--- src/rtl/gpi_axi_pkg.sv ---
// Shared types and AXI3 encodings for the GPI-to-AXI3 initiator bridge.
package gpi_axi_pkg;

  localparam int unsigned ADDR_W = 32;
  localparam int unsigned DATA_W = 32;
  localparam int unsigned STRB_W = DATA_W / 8;
  localparam int unsigned ID_W   = 6;

  localparam logic [1:0] AXI_BURST_INCR  = 2'b01;
  localparam logic [2:0] AXI_SIZE_4B     = 3'b010;
  localparam logic [1:0] AXI_RESP_OKAY   = 2'b00;
  localparam logic [1:0] AXI_RESP_EXOKAY = 2'b01;
  localparam logic [1:0] AXI_RESP_SLVERR = 2'b10;
  localparam logic [1:0] AXI_RESP_DECERR = 2'b11;

  typedef enum logic [2:0] {
    ST_IDLE,
    ST_RD_ADDR,
    ST_RD_DATA,
    ST_WR_REQ,
    ST_WR_RESP
  } state_e;

  // Request payload held stable for the lifetime of one transaction.
  typedef struct packed {
    logic [ADDR_W-1:0] addr;
    logic [DATA_W-1:0] wdata;
    logic [STRB_W-1:0] wstrb;
  } gpi_req_t;

  function automatic logic resp_is_err(input logic [1:0] resp);
    logic err;
    unique case (resp)
      AXI_RESP_OKAY, AXI_RESP_EXOKAY:   err = 1'b0;
      AXI_RESP_SLVERR, AXI_RESP_DECERR: err = 1'b1;
      default:                          err = 1'b1;
    endcase
    return err;
  endfunction

endpackage

--- src/rtl/gpi_axi_watchdog.sv ---
// Inactivity watchdog: counts cycles since the last handshake and flags expiry.
// Instantiated only when GPI_AXI_MASTER_TIMEOUT_EN is defined.
module gpi_axi_watchdog #(
  parameter int unsigned TIMEOUT_CYCLES = 1024
) (
  input  logic clk,
  input  logic rst_n,
  input  logic en_i,
  input  logic clr_i,
  output logic expire_o
);

  localparam int unsigned CNT_W     = $clog2(TIMEOUT_CYCLES) + 1;
  // Flag register plus the FSM register sit between the count and resp_valid.
  localparam int unsigned EXPIRE_AT = TIMEOUT_CYCLES - 3;

  logic [CNT_W-1:0] cnt_q, cnt_d;
  logic             expire_q, expire_d;

  always_comb begin
    cnt_d    = cnt_q;
    expire_d = 1'b0;
    if (!en_i || clr_i) begin
      cnt_d = '0;
    end else begin
      cnt_d    = cnt_q + CNT_W'(1);
      expire_d = (cnt_q == CNT_W'(EXPIRE_AT));
    end
  end

  always_ff @(posedge clk or negedge rst_n) begin
    if (!rst_n) begin
      cnt_q    <= '0;
      expire_q <= 1'b0;
    end else begin
      cnt_q    <= cnt_d;
      expire_q <= expire_d;
    end
  end

  assign expire_o = expire_q;

endmodule

--- src/rtl/gpi_axi_master.sv ---
// Single-outstanding GPI request to single-beat AXI3 master bridge.
// Optional watchdog timeout enabled by defining GPI_AXI_MASTER_TIMEOUT_EN.
module gpi_axi_master
  import gpi_axi_pkg::*;
#(
  parameter logic [ID_W-1:0] AXI_ID         = 6'd0,
  parameter int unsigned     TIMEOUT_CYCLES = 1024
) (
  input  logic              clk,
  input  logic              rst_n,
  input  logic              req_valid,
  output logic              req_ready,
  input  logic              req_write,
  input  logic [ADDR_W-1:0] req_addr,
  input  logic [DATA_W-1:0] req_wdata,
  input  logic [STRB_W-1:0] req_wstrb,
  output logic              resp_valid,
  output logic [DATA_W-1:0] resp_rdata,
  output logic              resp_err,
  output logic [ID_W-1:0]   axi_arid,
  output logic [ADDR_W-1:0] axi_araddr,
  output logic [7:0]        axi_arlen,
  output logic [2:0]        axi_arsize,
  output logic [1:0]        axi_arburst,
  output logic [1:0]        axi_arlock,
  output logic [3:0]        axi_arcache,
  output logic [2:0]        axi_arprot,
  output logic              axi_arvalid,
  input  logic              axi_arready,
  input  logic [ID_W-1:0]   axi_rid,
  input  logic [DATA_W-1:0] axi_rdata,
  input  logic [1:0]        axi_rresp,
  input  logic              axi_rlast,
  input  logic              axi_rvalid,
  output logic              axi_rready,
  output logic [ID_W-1:0]   axi_awid,
  output logic [ADDR_W-1:0] axi_awaddr,
  output logic [7:0]        axi_awlen,
  output logic [2:0]        axi_awsize,
  output logic [1:0]        axi_awburst,
  output logic [1:0]        axi_awlock,
  output logic [3:0]        axi_awcache,
  output logic [2:0]        axi_awprot,
  output logic              axi_awvalid,
  input  logic              axi_awready,
  output logic [ID_W-1:0]   axi_wid,
  output logic [DATA_W-1:0] axi_wdata,
  output logic [STRB_W-1:0] axi_wstrb,
  output logic              axi_wlast,
  output logic              axi_wvalid,
  input  logic              axi_wready,
  input  logic [ID_W-1:0]   axi_bid,
  input  logic [1:0]        axi_bresp,
  input  logic              axi_bvalid,
  output logic              axi_bready
);

  state_e            state_q, state_d;
  gpi_req_t          req_q, req_d;
  logic              req_ready_q, req_ready_d;
  logic              arvalid_q, arvalid_d;
  logic              rready_q, rready_d;
  logic              awvalid_q, awvalid_d;
  logic              wvalid_q, wvalid_d;
  logic              bready_q, bready_d;
  logic              resp_valid_q, resp_valid_d;
  logic [DATA_W-1:0] resp_rdata_q, resp_rdata_d;
  logic              resp_err_q, resp_err_d;
  logic              wd_expire;

`ifdef GPI_AXI_MASTER_TIMEOUT_EN
  logic axi_hs;
  assign axi_hs = (arvalid_q & axi_arready) | (rready_q & axi_rvalid) |
                  (awvalid_q & axi_awready) | (wvalid_q & axi_wready) |
                  (bready_q & axi_bvalid);

  gpi_axi_watchdog #(
    .TIMEOUT_CYCLES(TIMEOUT_CYCLES)
  ) u_watchdog (
    .clk     (clk),
    .rst_n   (rst_n),
    .en_i    (state_q != ST_IDLE),
    .clr_i   (axi_hs),
    .expire_o(wd_expire)
  );
`else
  // No watchdog: a silent slave stalls the bridge indefinitely.
  assign wd_expire = 1'b0;
  logic unused_timeout;
  assign unused_timeout = ^TIMEOUT_CYCLES;
`endif

  // IDs and last-beat flags of returned beats carry no information here.
  logic unused_inputs;
  assign unused_inputs = ^{axi_rid, axi_bid, axi_rlast};

  always_comb begin
    state_d      = state_q;
    req_d        = req_q;
    req_ready_d  = req_ready_q;
    arvalid_d    = arvalid_q;
    rready_d     = rready_q;
    awvalid_d    = awvalid_q;
    wvalid_d     = wvalid_q;
    bready_d     = bready_q;
    resp_valid_d = 1'b0;
    resp_rdata_d = resp_rdata_q;
    resp_err_d   = resp_err_q;

    if (wd_expire && (state_q != ST_IDLE)) begin
      state_d      = ST_IDLE;
      arvalid_d    = 1'b0;
      rready_d     = 1'b0;
      awvalid_d    = 1'b0;
      wvalid_d     = 1'b0;
      bready_d     = 1'b0;
      req_ready_d  = 1'b1;
      resp_valid_d = 1'b1;
      resp_err_d   = 1'b1;
      resp_rdata_d = '0;
    end else begin
      unique case (state_q)
        ST_IDLE: begin
          if (req_valid && req_ready_q) begin
            req_d.addr  = req_addr;
            req_d.wdata = req_wdata;
            req_d.wstrb = req_wstrb;
            req_ready_d = 1'b0;
            if (req_write) begin
              awvalid_d = 1'b1;
              wvalid_d  = 1'b1;
              state_d   = ST_WR_REQ;
            end else begin
              arvalid_d = 1'b1;
              state_d   = ST_RD_ADDR;
            end
          end
        end
        ST_RD_ADDR: begin
          if (axi_arready) begin
            arvalid_d = 1'b0;
            rready_d  = 1'b1;
            state_d   = ST_RD_DATA;
          end
        end
        ST_RD_DATA: begin
          if (axi_rvalid) begin
            rready_d     = 1'b0;
            resp_valid_d = 1'b1;
            resp_rdata_d = axi_rdata;
            resp_err_d   = resp_is_err(axi_rresp);
            req_ready_d  = 1'b1;
            state_d      = ST_IDLE;
          end
        end
        ST_WR_REQ: begin
          // AW and W retire independently; B is opened once both are gone.
          if (axi_awready) awvalid_d = 1'b0;
          if (axi_wready)  wvalid_d  = 1'b0;
          if (!awvalid_d && !wvalid_d) begin
            bready_d = 1'b1;
            state_d  = ST_WR_RESP;
          end
        end
        ST_WR_RESP: begin
          if (axi_bvalid) begin
            bready_d     = 1'b0;
            resp_valid_d = 1'b1;
            resp_rdata_d = '0;
            resp_err_d   = resp_is_err(axi_bresp);
            req_ready_d  = 1'b1;
            state_d      = ST_IDLE;
          end
        end
        default: state_d = ST_IDLE;
      endcase
    end
  end

  always_ff @(posedge clk or negedge rst_n) begin
    if (!rst_n) begin
      state_q      <= ST_IDLE;
      req_q        <= '0;
      req_ready_q  <= 1'b1;
      arvalid_q    <= 1'b0;
      rready_q     <= 1'b0;
      awvalid_q    <= 1'b0;
      wvalid_q     <= 1'b0;
      bready_q     <= 1'b0;
      resp_valid_q <= 1'b0;
      resp_rdata_q <= '0;
      resp_err_q   <= 1'b0;
    end else begin
      state_q      <= state_d;
      req_q        <= req_d;
      req_ready_q  <= req_ready_d;
      arvalid_q    <= arvalid_d;
      rready_q     <= rready_d;
      awvalid_q    <= awvalid_d;
      wvalid_q     <= wvalid_d;
      bready_q     <= bready_d;
      resp_valid_q <= resp_valid_d;
      resp_rdata_q <= resp_rdata_d;
      resp_err_q   <= resp_err_d;
    end
  end

  assign req_ready   = req_ready_q;
  assign resp_valid  = resp_valid_q;
  assign resp_rdata  = resp_rdata_q;
  assign resp_err    = resp_err_q;

  assign axi_arid    = AXI_ID;
  assign axi_araddr  = req_q.addr;
  assign axi_arlen   = 8'd0;
  assign axi_arsize  = AXI_SIZE_4B;
  assign axi_arburst = AXI_BURST_INCR;
  assign axi_arlock  = 2'b00;
  assign axi_arcache = 4'h0;
  assign axi_arprot  = 3'h0;
  assign axi_arvalid = arvalid_q;
  assign axi_rready  = rready_q;

  assign axi_awid    = AXI_ID;
  assign axi_awaddr  = req_q.addr;
  assign axi_awlen   = 8'd0;
  assign axi_awsize  = AXI_SIZE_4B;
  assign axi_awburst = AXI_BURST_INCR;
  assign axi_awlock  = 2'b00;
  assign axi_awcache = 4'h0;
  assign axi_awprot  = 3'h0;
  assign axi_awvalid = awvalid_q;

  assign axi_wid     = AXI_ID;
  assign axi_wdata   = req_q.wdata;
  assign axi_wstrb   = req_q.wstrb;
  assign axi_wlast   = 1'b1;
  assign axi_wvalid  = wvalid_q;
  assign axi_bready  = bready_q;

endmodule

--- config.mk ---
export PLATFORM = ihp-sg13g2
export DESIGN_NAME = gpi_axi_master
export DESIGN_NICKNAME = d
export VERILOG_FILES = /design/src/rtl/gpi_axi_pkg.sv /design/src/rtl/gpi_axi_watchdog.sv /design/src/rtl/gpi_axi_master.sv
export SDC_FILE = /design/constraint.sdc
export NUM_CORES = 1
export LEC_CHECK = 0
export BUFFER_PORTS_ARGS = -buffer_cell sg13g2_buf_2
export CAP_MARGIN = 20
export CORE_MARGIN = 22
export CORE_UTILIZATION = 40
export CTS_CLUSTER_DIAMETER = 120
export CTS_CLUSTER_SIZE = 5
export DETAILED_ROUTE_END_ITERATION = 8
export PLACE_DENSITY = 0.73
export SETUP_SLACK_MARGIN = 0.02
export SKIP_LAST_GASP = 1
export SYNTH_ARGS = -nofsm -noshare
export SYNTH_HDL_FRONTEND = slang
export SYNTH_SLANG_ARGS = --single-unit
export TNS_END_PERCENT = 1
--- constraint.sdc ---
create_clock -name clk -period 2.3 [get_ports clk]
set_input_delay 0.345 -clock clk [delete_from_list [all_inputs] [get_ports clk]]
set_output_delay 0.345 -clock clk [all_outputs]
set_load 0.03 [all_outputs]
==> impl_metrics.tcl, run 1 <==
set metrics [dict create \
    multi_input_area_sq_um 2490 \
    netlist_area_sq_um 9240 \
    cts_tree "done" \
    area_growth_pct 28.0 \
    routabilityCongestion 0.668 \
    wirelength_um 22500 \
    slowest_delay_ps 260 \
    p_per_area_nw_per_um2 776 \
    ios 329 \
    seq_area_sq_um 5440 \
    finalMaxSlewViolations 0 \
    viasPerCell 5.18 \
    relSlewSlack_pct 88.5 \
    ant_nets 0 \
    rsz0062_at_grt "no" \
    wl_metal4_um 146 \
    synth_seq_cells 111 \
    violations "max-fanout violations" \
    die_area_sq_um 38400 \
    clock_sinks 111 \
    drv_fanout 1 \
    cts_resized 0 \
    core_sq_um 22900 \
    drive_gt1_share_pct 37.9 \
    clk_latency_ps 300 \
    first_pass_iters 4 \
    synth_compound_area_share_pct 5.15 \
    ff2ff_path_depth 5 \
    finalNetCount 840 \
    cts_made_buffers 17 \
    synth_cell_types 24 \
    antenna_cells 0 \
    synth_xor_xnor_area_share_pct 0 \
    power_frac_comb_pct 36.4 \
    drt-wirelength-per-cell_um 31.6 \
    cp_max_fo 8 \
    p_sw_w 0.00295 \
    synth_top_cell_area_share_pct 58.9 \
    synthTopCellsByCount "dfrbpq_1, buf_1, mux2_1, nand2_1, o21ai_1" \
    worstMarginPinSlew_ps 289 \
    cts_setup_buffers 0 \
    clkPwrFrac_pct 17.2 \
    synthSimpleGateAreaFrac_pct 7.88 \
    yosysWarnings 1 \
    finClkSkew_ps 3.81 \
    die_w_um 196 \
    hp-class "in2reg" \
    startpoint "state_q[0]" \
    ctsHoldBuffers 0 \
    syn-instance-count 450 \
    grt_pass1_vias 4136 \
    nFillCells 1234 \
    row_count 40 \
    h-tree-depth 4 \
    gr-usage-all-layers_pct 7.67 \
    endpoint "axi_araddr[28]" \
    cp.required_ps 2480 \
    r2r_slack_ps 840 \
    die_h_um 196 \
    num_vias 3693 \
    fin_setup_tns_ps 0 \
    path_clk_slew_ps 30 \
    synth.avg_cell_area_sq_um 20.5 \
    clockRootBuffer "buf_8" \
    internal_power_w 0.00623 \
    post-place-cells 695 \
    crit_type "reg2reg" \
    clock.fmax_ghz 0.686 \
    synth.yosys.seq_area_share_pct 58.9 \
    wl_metal3_um 12600 \
    first_iter_violations 116 \
    synth.area.mux_share_pct 13.9 \
    finalNonFillerCells 713 \
    grt_pass1_wl_um 32200 \
    port_buffers 250 \
    cp-start-kind "register" \
    finalSetupViolCount 0 \
    crit_chain "nor2b_1, and3_1, buf_1, buf_1, mux2_1" \
    clk_path_buf_depth 2 \
    yosysTopAreaCell "dfrbpq_1" \
    r2r-start "state_q[0]" \
    finalHoldViolations 0 \
    p_sw_share_pct 32.1 \
    grt_max_degree 17 \
    cap_viol_max_count 0 \
    min_period_over_period_pct 63.4 \
    pwr-share-seq_pct 46.4 \
    status "finished, violations left" \
    tap-cell-count 0 \
    grt_antenna_before_repair 0 \
    cp_slowest_cell "and3_1" \
    synth_area_leaders "dfrbpq_1, mux2_1, buf_1, nand2_1, buf_16" \
    drc_errors 0 \
    synth_comb_area_leader "buffers and inverters" \
    p_leak_nw 791 \
    cp.arrival_ps 1630 \
    min_period_ps 1460 \
    gr-total-overflow 0 \
    start_util_pct 40.3 \
    yosys_most_used_dff "dfrbpq_1" \
    r2r-end "axi_araddr[28]" \
    cp_common_cell "buf_1" \
    irDropWorstVdd_mv 5.29 \
    hpwl_um 19200 \
    yosysMostFrequentCell "dfrbpq_1" \
    wl_metal2_um 9780 \
    end_kind "register" \
]
through the flow:
stage / util, % / worst slack (ps) / hold WS [ps] / total power (W) / area (sq um)
after detailed placement: 48.3 / 642 / 276 / 0.00764 / 11100
after floorplan: - / 1200 / 319 / 0.00663 / 9680
final: 51.6 / 842 / 207 / 0.00918 / 11800
after CTS: 51.6 / 808 / 197 / 0.00925 / 11800
after global placement: 48.3 / 689 / 272 / 0.00758 / 11100
after global routing: 51.6 / 715 / 202 / 0.00958 / 11800
critical path: cells and delay by family (launching register included):
kind	cells	cell delay, ps
mux	1	210
buf+inv	2	480
flops	1	230
simple gates	2	410
final cells by class:
cell class              instances  area share [%]
clock buffers                  17            6.34
clock inverters                 1          0.0460
inverters                       8           0.368
multi-input cells             212            21.1
flip-flops and latches        111            46.0
tie cells                      63            3.87
repair buffers                301            22.3
layout by cell type, fill, tap and decap left out, drive strengths merged:
master / netlist / layout
a21o: 3 / 3
a21oi: 5 / 5
a221oi: 1 / 1
a22oi: 3 / 3
and2: 3 / 3
and3: 1 / 1
buf: 117 / 318
dfrbpq: 111 / 111
inv: 8 / 9
mux2: 71 / 71
nand2: 67 / 67
nand2b: 6 / 6
nand3b: 6 / 6
nor2: 4 / 4
nor2b: 3 / 3
o21ai: 38 / 38
or2: 1 / 1
tiehi: 1 / 5
tielo: 1 / 58
worst min-delay path by stage:
stage / slack, ps / from / cells after the start / endpoint
after floorplan: 320 / req_ready / 2 / req_ready
after global placement: 270 / resp_rdata[24] / 2 / resp_rdata[24]
after detailed placement: 280 / resp_rdata[31] / 2 / resp_rdata[31]
after CTS: 200 / axi_bvalid / 2 / axi_bready
after global routing: 200 / axi_rdata[5] / 3 / resp_rdata[5]
final: 210 / axi_bvalid / 2 / axi_bready
power by group through the flow:
| stage | Sequential [W] | Combinational (W) | Clock, W |
|---|---|---|---|
| 2_1_floorplan | 0.00501 | 0.00163 | 0 |
| 6_report | 0.00426 | 0.00334 | 0.00158 |
| 5_1_grt | 0.00435 | 0.00356 | 0.00167 |
| 3_5_place_dp | 0.00428 | 0.00336 | 0 |
| 3_3_place_gp | 0.00425 | 0.00332 | 0 |
| 4_1_cts | 0.00427 | 0.00337 | 0.00160 |
per-layer routing:
| layer | track usage [%] | share of wire (%) | vias to the layer above |
|---|---|---|---|
| Metal3 | 15.1 | 56 | 33 |
| Metal2 | 15.5 | 43 | 1717 |
| Metal1 | - | - | 1941 |
| Metal4 | 0 | 0.65 | 2 |
| Metal5 | 0 | 0.031 | - |
state kept, by name, indices dropped and copies added (netlist names):
signal and flops:
resp_valid 1, axi_wdata 32, axi_wstrb 4, resp_rdata 32, axi_araddr 32, axi_bready 1
state_q 3, req_ready 1, axi_rready 1, axi_wvalid 1, resp_err 1, axi_awvalid 1
axi_arvalid 1
logic make-up (layout without fill, tap and decap cells):
kind of cell | count (synthesis) | in the layout
AO/OA/AOI/OAI | 50 | 50
flip-flops | 111 | 111
buffers and inverters | 125 | 327
AND/OR/NAND/NOR | 91 | 91
multiplexers | 71 | 71
other | 2 | 63
Power figures use the tool's default switching activity.
==> run 2: changes to the inputs <==
--- a/config.mk
+++ b/config.mk
@@ -12,7 +12,7 @@
 export CTS_CLUSTER_DIAMETER = 120
 export CTS_CLUSTER_SIZE = 5
 export DETAILED_ROUTE_END_ITERATION = 8
-export PLACE_DENSITY = 0.73
+export PLACE_DENSITY = 0.76
 export SETUP_SLACK_MARGIN = 0.02
 export SKIP_LAST_GASP = 1
 export SYNTH_ARGS = -nofsm -noshare
==> constraint.sdc (replaced) <==
create_clock -name clk -period 1.32 [get_ports clk]
set_input_delay 0.198 -clock clk [delete_from_list [all_inputs] [get_ports clk]]
set_output_delay 0.198 -clock clk [all_outputs]
set_load 0.03 [all_outputs]
==> run 2 against run 1 <==
Compared with the run above: the flow still finishes with violations (max-fanout violations); routed wire length is 1.9% higher; flip-flop and latch count unchanged; sequential power rose by 74%; clock skew grew 7.9 ps; global-route usage grew 0.23 points; sequential share of layout area fell by 0.96 points; die area is the same; largest cell class unchanged.
==> impl_metrics.tcl, run 2 (synthesis gave the netlist of run 1 again) <==
set metrics [dict create \
    status "finished, violations left" \
    violations "max-fanout violations" \
    wirelength_um 22900 \
    cp-start-kind "register" \
    setup_slack_ps 130 \
    grt_pass1_vias 4276 \
    post_dp_cell_area_sq_um 11300 \
    clockRootBuffer "buf_8" \
    cts_tree "done" \
    hold_depth 3 \
    p_per_area_nw_per_um2 1350 \
    r2r-end "axi_wdata[24]" \
    antenna_cells 0 \
    first_pass_iters 4 \
    grt_max_degree 17 \
    p_leak_nw 776 \
    cp.required_ps 1500 \
    end_kind "register" \
    cp_num_buf_inv 2 \
    drive_gt1_share_pct 40.4 \
    rsz0062_at_grt "yes" \
    wl_metal3_um 12200 \
    clk_path_buf_depth 2 \
    tap-cell-count 0 \
    wl_metal4_um 205 \
    hp-class "in2reg" \
    die_area_sq_um 38400 \
    num_vias 3818 \
    cts_made_buffers 17 \
    min_period_ps 1190 \
    r2r-start "state_q[2]" \
    clock_sinks 111 \
    port_buffers 250 \
    cts_setup_buffers 0 \
    p_sw_share_pct 32.0 \
    finalMaxSlewViolations 0 \
    drc_errors 0 \
    finalSetupViolCount 0 \
    power_frac_comb_pct 37.5 \
    core_sq_um 22900 \
    clk_latency_ps 300 \
    clock.fmax_ghz 0.840 \
    start_util_pct 40.3 \
    routabilityCongestion 0.664 \
    final_common_cell "buf_2" \
    gr-usage-all-layers_pct 7.90 \
    pwr-share-seq_pct 45.6 \
    cts_resized 0 \
    holdPathEnd "resp_rdata[17]" \
    ant_nets 0 \
    cp.arrival_ps 1370 \
    grt_antenna_before_repair 0 \
    clkPwrFrac_pct 16.9 \
    final_cell_mix "buf_2, dfrbpq_1, mux2_1, nand2_1, tielo" \
    grt_pass1_wl_um 33400 \
    die_h_um 196 \
    place_ws_ps 46.9 \
    cp_max_fo 8 \
    slowest_delay_ps 290 \
    ios 329 \
    min_period_over_period_pct 90.2 \
    path_clk_slew_ps 30 \
    cp_slowest_cell "and3_1" \
    design_area_sq_um 12100 \
    drt-wirelength-per-cell_um 31.9 \
    finalHoldViolations 0 \
    area_growth_pct 30.7 \
    h-tree-depth 4 \
    nFillCells 1227 \
    ff2ff_path_depth 5 \
    internal_power_w 0.0110 \
    crit_chain "nor2_2, and3_1, buf_8, buf_1, mux2_1" \
    wl_metal2_um 10500 \
    crit_type "reg2reg" \
    r2r_slack_ps 130 \
    power_w 0.0163 \
    irDropWorstVdd_mv 15.5 \
    fin_setup_tns_ps 0 \
    hpwl_um 19200 \
    viasPerCell 5.32 \
    cp_top_family "simple AND/OR/NAND/NOR gates" \
    worstHoldStart "axi_rdata[17]" \
    ctsHoldBuffers 0 \
    row_count 40 \
    first_iter_violations 130 \
    p_sw_w 0.00521 \
    worstMarginPinSlew_ps 244 \
    finalNetCount 845 \
    relSlewSlack_pct 90.3 \
    cap_viol_max_count 0 \
    die_w_um 196 \
    drv_fanout 1 \
    finClkSkew_ps 11.8 \
    gr-total-overflow 0 \
]
run 2: how the worst max path moves through the flow:
| stage | start | end | slack (ps) | depth (start not counted) |
|---|---|---|---|---|
| detailed placement | state_q[1] | resp_rdata[25] | 50 | 7 |
| finish | state_q[2] | axi_wdata[24] | 130 | 5 |
| global route | state_q[1] | resp_rdata[23] | 5 | 6 |
| global placement | req_valid | axi_araddr[22] | 70 | 6 |
| CTS | state_q[1] | resp_rdata[25] | 40 | 7 |
| floorplan | state_q[2] | axi_araddr[0] | 330 | 6 |
run 2: worst register-to-register path: cells and delay by family (launching register included):
kind	cells	stage delay, ps
buffers and inverters	2	250
flip-flops	1	230
multiplexers	1	170
AND/OR/NAND/NOR	2	420
run 2: cell type report:
type | instances | area [sq um] | share of cell area (%)
timing repair buffer | 306 | 2890 | 23.9
multi-input combinational | 212 | 2490 | 20.6
inverter | 8 | 43.5 | 0.361
sequential | 111 | 5440 | 45.0
tie | 63 | 457 | 3.79
clock inverter | 1 | 5.44 | 0.0451
clock buffer | 17 | 749 | 6.20
run 2: power groups by stage:
stage	registers (W)	logic [W]	clock network, W
floorplan	0.00872	0.00283	0
global route	0.00756	0.00647	0.00293
detailed placement	0.00744	0.00609	0
finish	0.00742	0.00609	0.00275
global placement	0.00738	0.00601	0
CTS	0.00742	0.00613	0.00281
run 2: per-layer routing:
layer	up-vias	track usage, %	part of all wire, %
Metal2	1817	17.0	46
Metal4	4	0	0.89
Metal1	1952	-	-
Metal3	45	14.8	53
Metal5	-	0	0.21
run 2: through the flow:
| stage | utilization (%) | cells | hold WS, ps |
|---|---|---|---|
| 3_5_place_dp | 49.4 | 700 | 276 |
| 3_3_place_gp | 49.4 | 700 | 271 |
| 4_1_cts | 52.6 | 718 | 53.7 |
| 2_1_floorplan | - | 511 | 270 |
| 6_report | 52.7 | 718 | 70.9 |
| 5_1_grt | 52.7 | 718 | 37.2 |
==> run 3: changes to the inputs <==
--- a/config.mk
+++ b/config.mk
@@ -12,7 +12,7 @@
 export CTS_CLUSTER_DIAMETER = 120
 export CTS_CLUSTER_SIZE = 5
 export DETAILED_ROUTE_END_ITERATION = 8
-export PLACE_DENSITY = 0.76
+export PLACE_DENSITY = 0.73
 export SETUP_SLACK_MARGIN = 0.02
 export SKIP_LAST_GASP = 1
 export SYNTH_ARGS = -nofsm -noshare
==> run 3 against run 2 <==
Compared with the run above: the flow still finishes with violations (max-fanout violations); die area is the same; sequential power is essentially flat; worst setup slack gained 29 ps; non-clock buffer count grew 4; power shrank 0.47%; worst hold slack lost 10 ps; critical path type unchanged; highest routed layer is now Metal4.
==> impl_metrics.tcl, run 3 (synthesis gave the netlist of run 1 again) <==
set metrics [dict create \
    finalNetCount 849 \
    clkPwrFrac_pct 17.0 \
    violations "max-fanout violations" \
    drv_fanout 1 \
    core_sq_um 22900 \
    wirelength_um 22500 \
    die_area_sq_um 38400 \
    die_h_um 196 \
    finalSetupViolCount 0 \
    ios 329 \
    cap_viol_max_count 0 \
    clk_latency_ps 290 \
    first_iter_violations 103 \
    gr-usage-all-layers_pct 7.65 \
    cts_made_buffers 17 \
    clock_sinks 111 \
    finalHoldViolations 0 \
    p_per_area_nw_per_um2 1340 \
    worstMarginPinSlew_ps 258 \
    p_sw_w 0.00518 \
    grt_pass1_vias 4131 \
    routabilityCongestion 0.667 \
    hpwl_um 19200 \
    pwr-share-seq_pct 45.8 \
    cp-start-kind "register" \
    setup_slack_ps 159 \
    clk_path_buf_depth 2 \
    internal_power_w 0.0110 \
    p_leak_nw 776 \
    end_kind "register" \
    wl_metal4_um 124 \
    grt_max_degree 17 \
    drt-wirelength-per-cell_um 31.2 \
    start_util_pct 40.3 \
    row_count 40 \
    grt_antenna_before_repair 0 \
    drive_gt1_share_pct 39.6 \
    hp-class "in2reg" \
    power_frac_comb_pct 37.3 \
    port_buffers 250 \
    final_cell_mix "buf_2, dfrbpq_1, mux2_1, nand2_1, tielo" \
    h-tree-depth 4 \
    final_common_cell "buf_2" \
    crit_type "reg2reg" \
    grt_pass1_wl_um 32200 \
    cp.required_ps 1490 \
    first_pass_iters 4 \
    clockRootBuffer "buf_8" \
    wl_metal3_um 12900 \
    finalMaxSlewViolations 0 \
    status "finished, violations left" \
    fin_setup_tns_ps 0 \
    area_growth_pct 30.5 \
    min_period_over_period_pct 88.0 \
    rsz0062_at_grt "no" \
    antenna_cells 0 \
    finClkSkew_ps 6.29 \
    tap-cell-count 0 \
    die_w_um 196 \
    relSlewSlack_pct 89.7 \
    path_clk_slew_ps 30 \
    p_sw_share_pct 32.0 \
    irDropWorstVdd_mv 18.5 \
    drc_errors 0 \
    min_period_ps 1160 \
    ant_nets 0 \
    clock.fmax_ghz 0.861 \
    wl_metal2_um 9510 \
    cp_max_fo 8 \
    num_vias 3704 \
    gr-total-overflow 0 \
    cp.arrival_ps 1330 \
    ctsHoldBuffers 0 \
    viasPerCell 5.13 \
    cts_tree "done" \
    place_ws_ps 82.2 \
]
run 3: final timing paths:
path / from / to / slack [ps] / cells past startpoint
setup reg to reg: state_q[0] / resp_rdata[19] / 160 / 6
hold reg to reg: resp_rdata[16] / resp_rdata[16] / 280 / 2
setup / recovery: state_q[0] / resp_rdata[19] / 160 / 6
hold / removal: axi_bvalid / axi_bready / 60 / 2
max in group asynchronous: rst_n / axi_rready / 720 / 3
min in group asynchronous: rst_n / axi_wdata[18] / 150 / 1
run 3: per-layer routing:
layer / part of all wire [%] / vias up / track usage, %
Metal5: 0 / - / 0
Metal3: 57 / 25 / 15.3
Metal1: - / 1967 / -
Metal4: 0.55 / 0 / 0
Metal2: 42 / 1712 / 15.1
run 3: stage by stage:
| stage | area, sq um | hold slack (ps) | power, W | utilization (%) | instances |
|---|---|---|---|---|---|
| floorplan | 9680 | 270 | 0.0116 | - | 511 |
| global placement | 11300 | 271 | 0.0134 | 49.3 | 704 |
| detailed placement | 11300 | 277 | 0.0135 | 49.3 | 704 |
| CTS | 12100 | 48.2 | 0.0163 | 52.6 | 722 |
| global route | 12100 | 49.1 | 0.0169 | 52.6 | 722 |
| finish | 12100 | 60.9 | 0.0162 | 52.6 | 722 |
run 3: power by group through the flow:
stage | logic [W] | clock network (W) | registers, W
after floorplan | 0.00283 | 0 | 0.00872
after global placement | 0.00600 | 0 | 0.00740
after detailed placement | 0.00605 | 0 | 0.00745
after CTS | 0.00607 | 0.00280 | 0.00743
after global routing | 0.00640 | 0.00291 | 0.00755
final | 0.00603 | 0.00274 | 0.00741
run 3: final cells by class:
cell class | instances | area, sq um
fill | 1235 | 10900
sequential | 111 | 5440
timing repair buffer | 310 | 2870
multi-input combinational | 212 | 2490
clock buffer | 17 | 749
tie | 63 | 457
inverter | 8 | 43.5
clock inverter | 1 | 5.44
run 3: timing repair:
item                                    4_1_cts  5_1_grt
resized for setup                             0        1
setup buffers                                 0        0
endpoints found under the hold margin         0        0
endpoints found under the setup margin        0        4
run 3: critical path, cell delays in order, from the launching register on:
cell and delay [ps]:
dfrbpq_1 190, buf_1 140, buf_2 140, nand2b_1 190
buf_1 190, nand2_1 100, o21ai_1 80
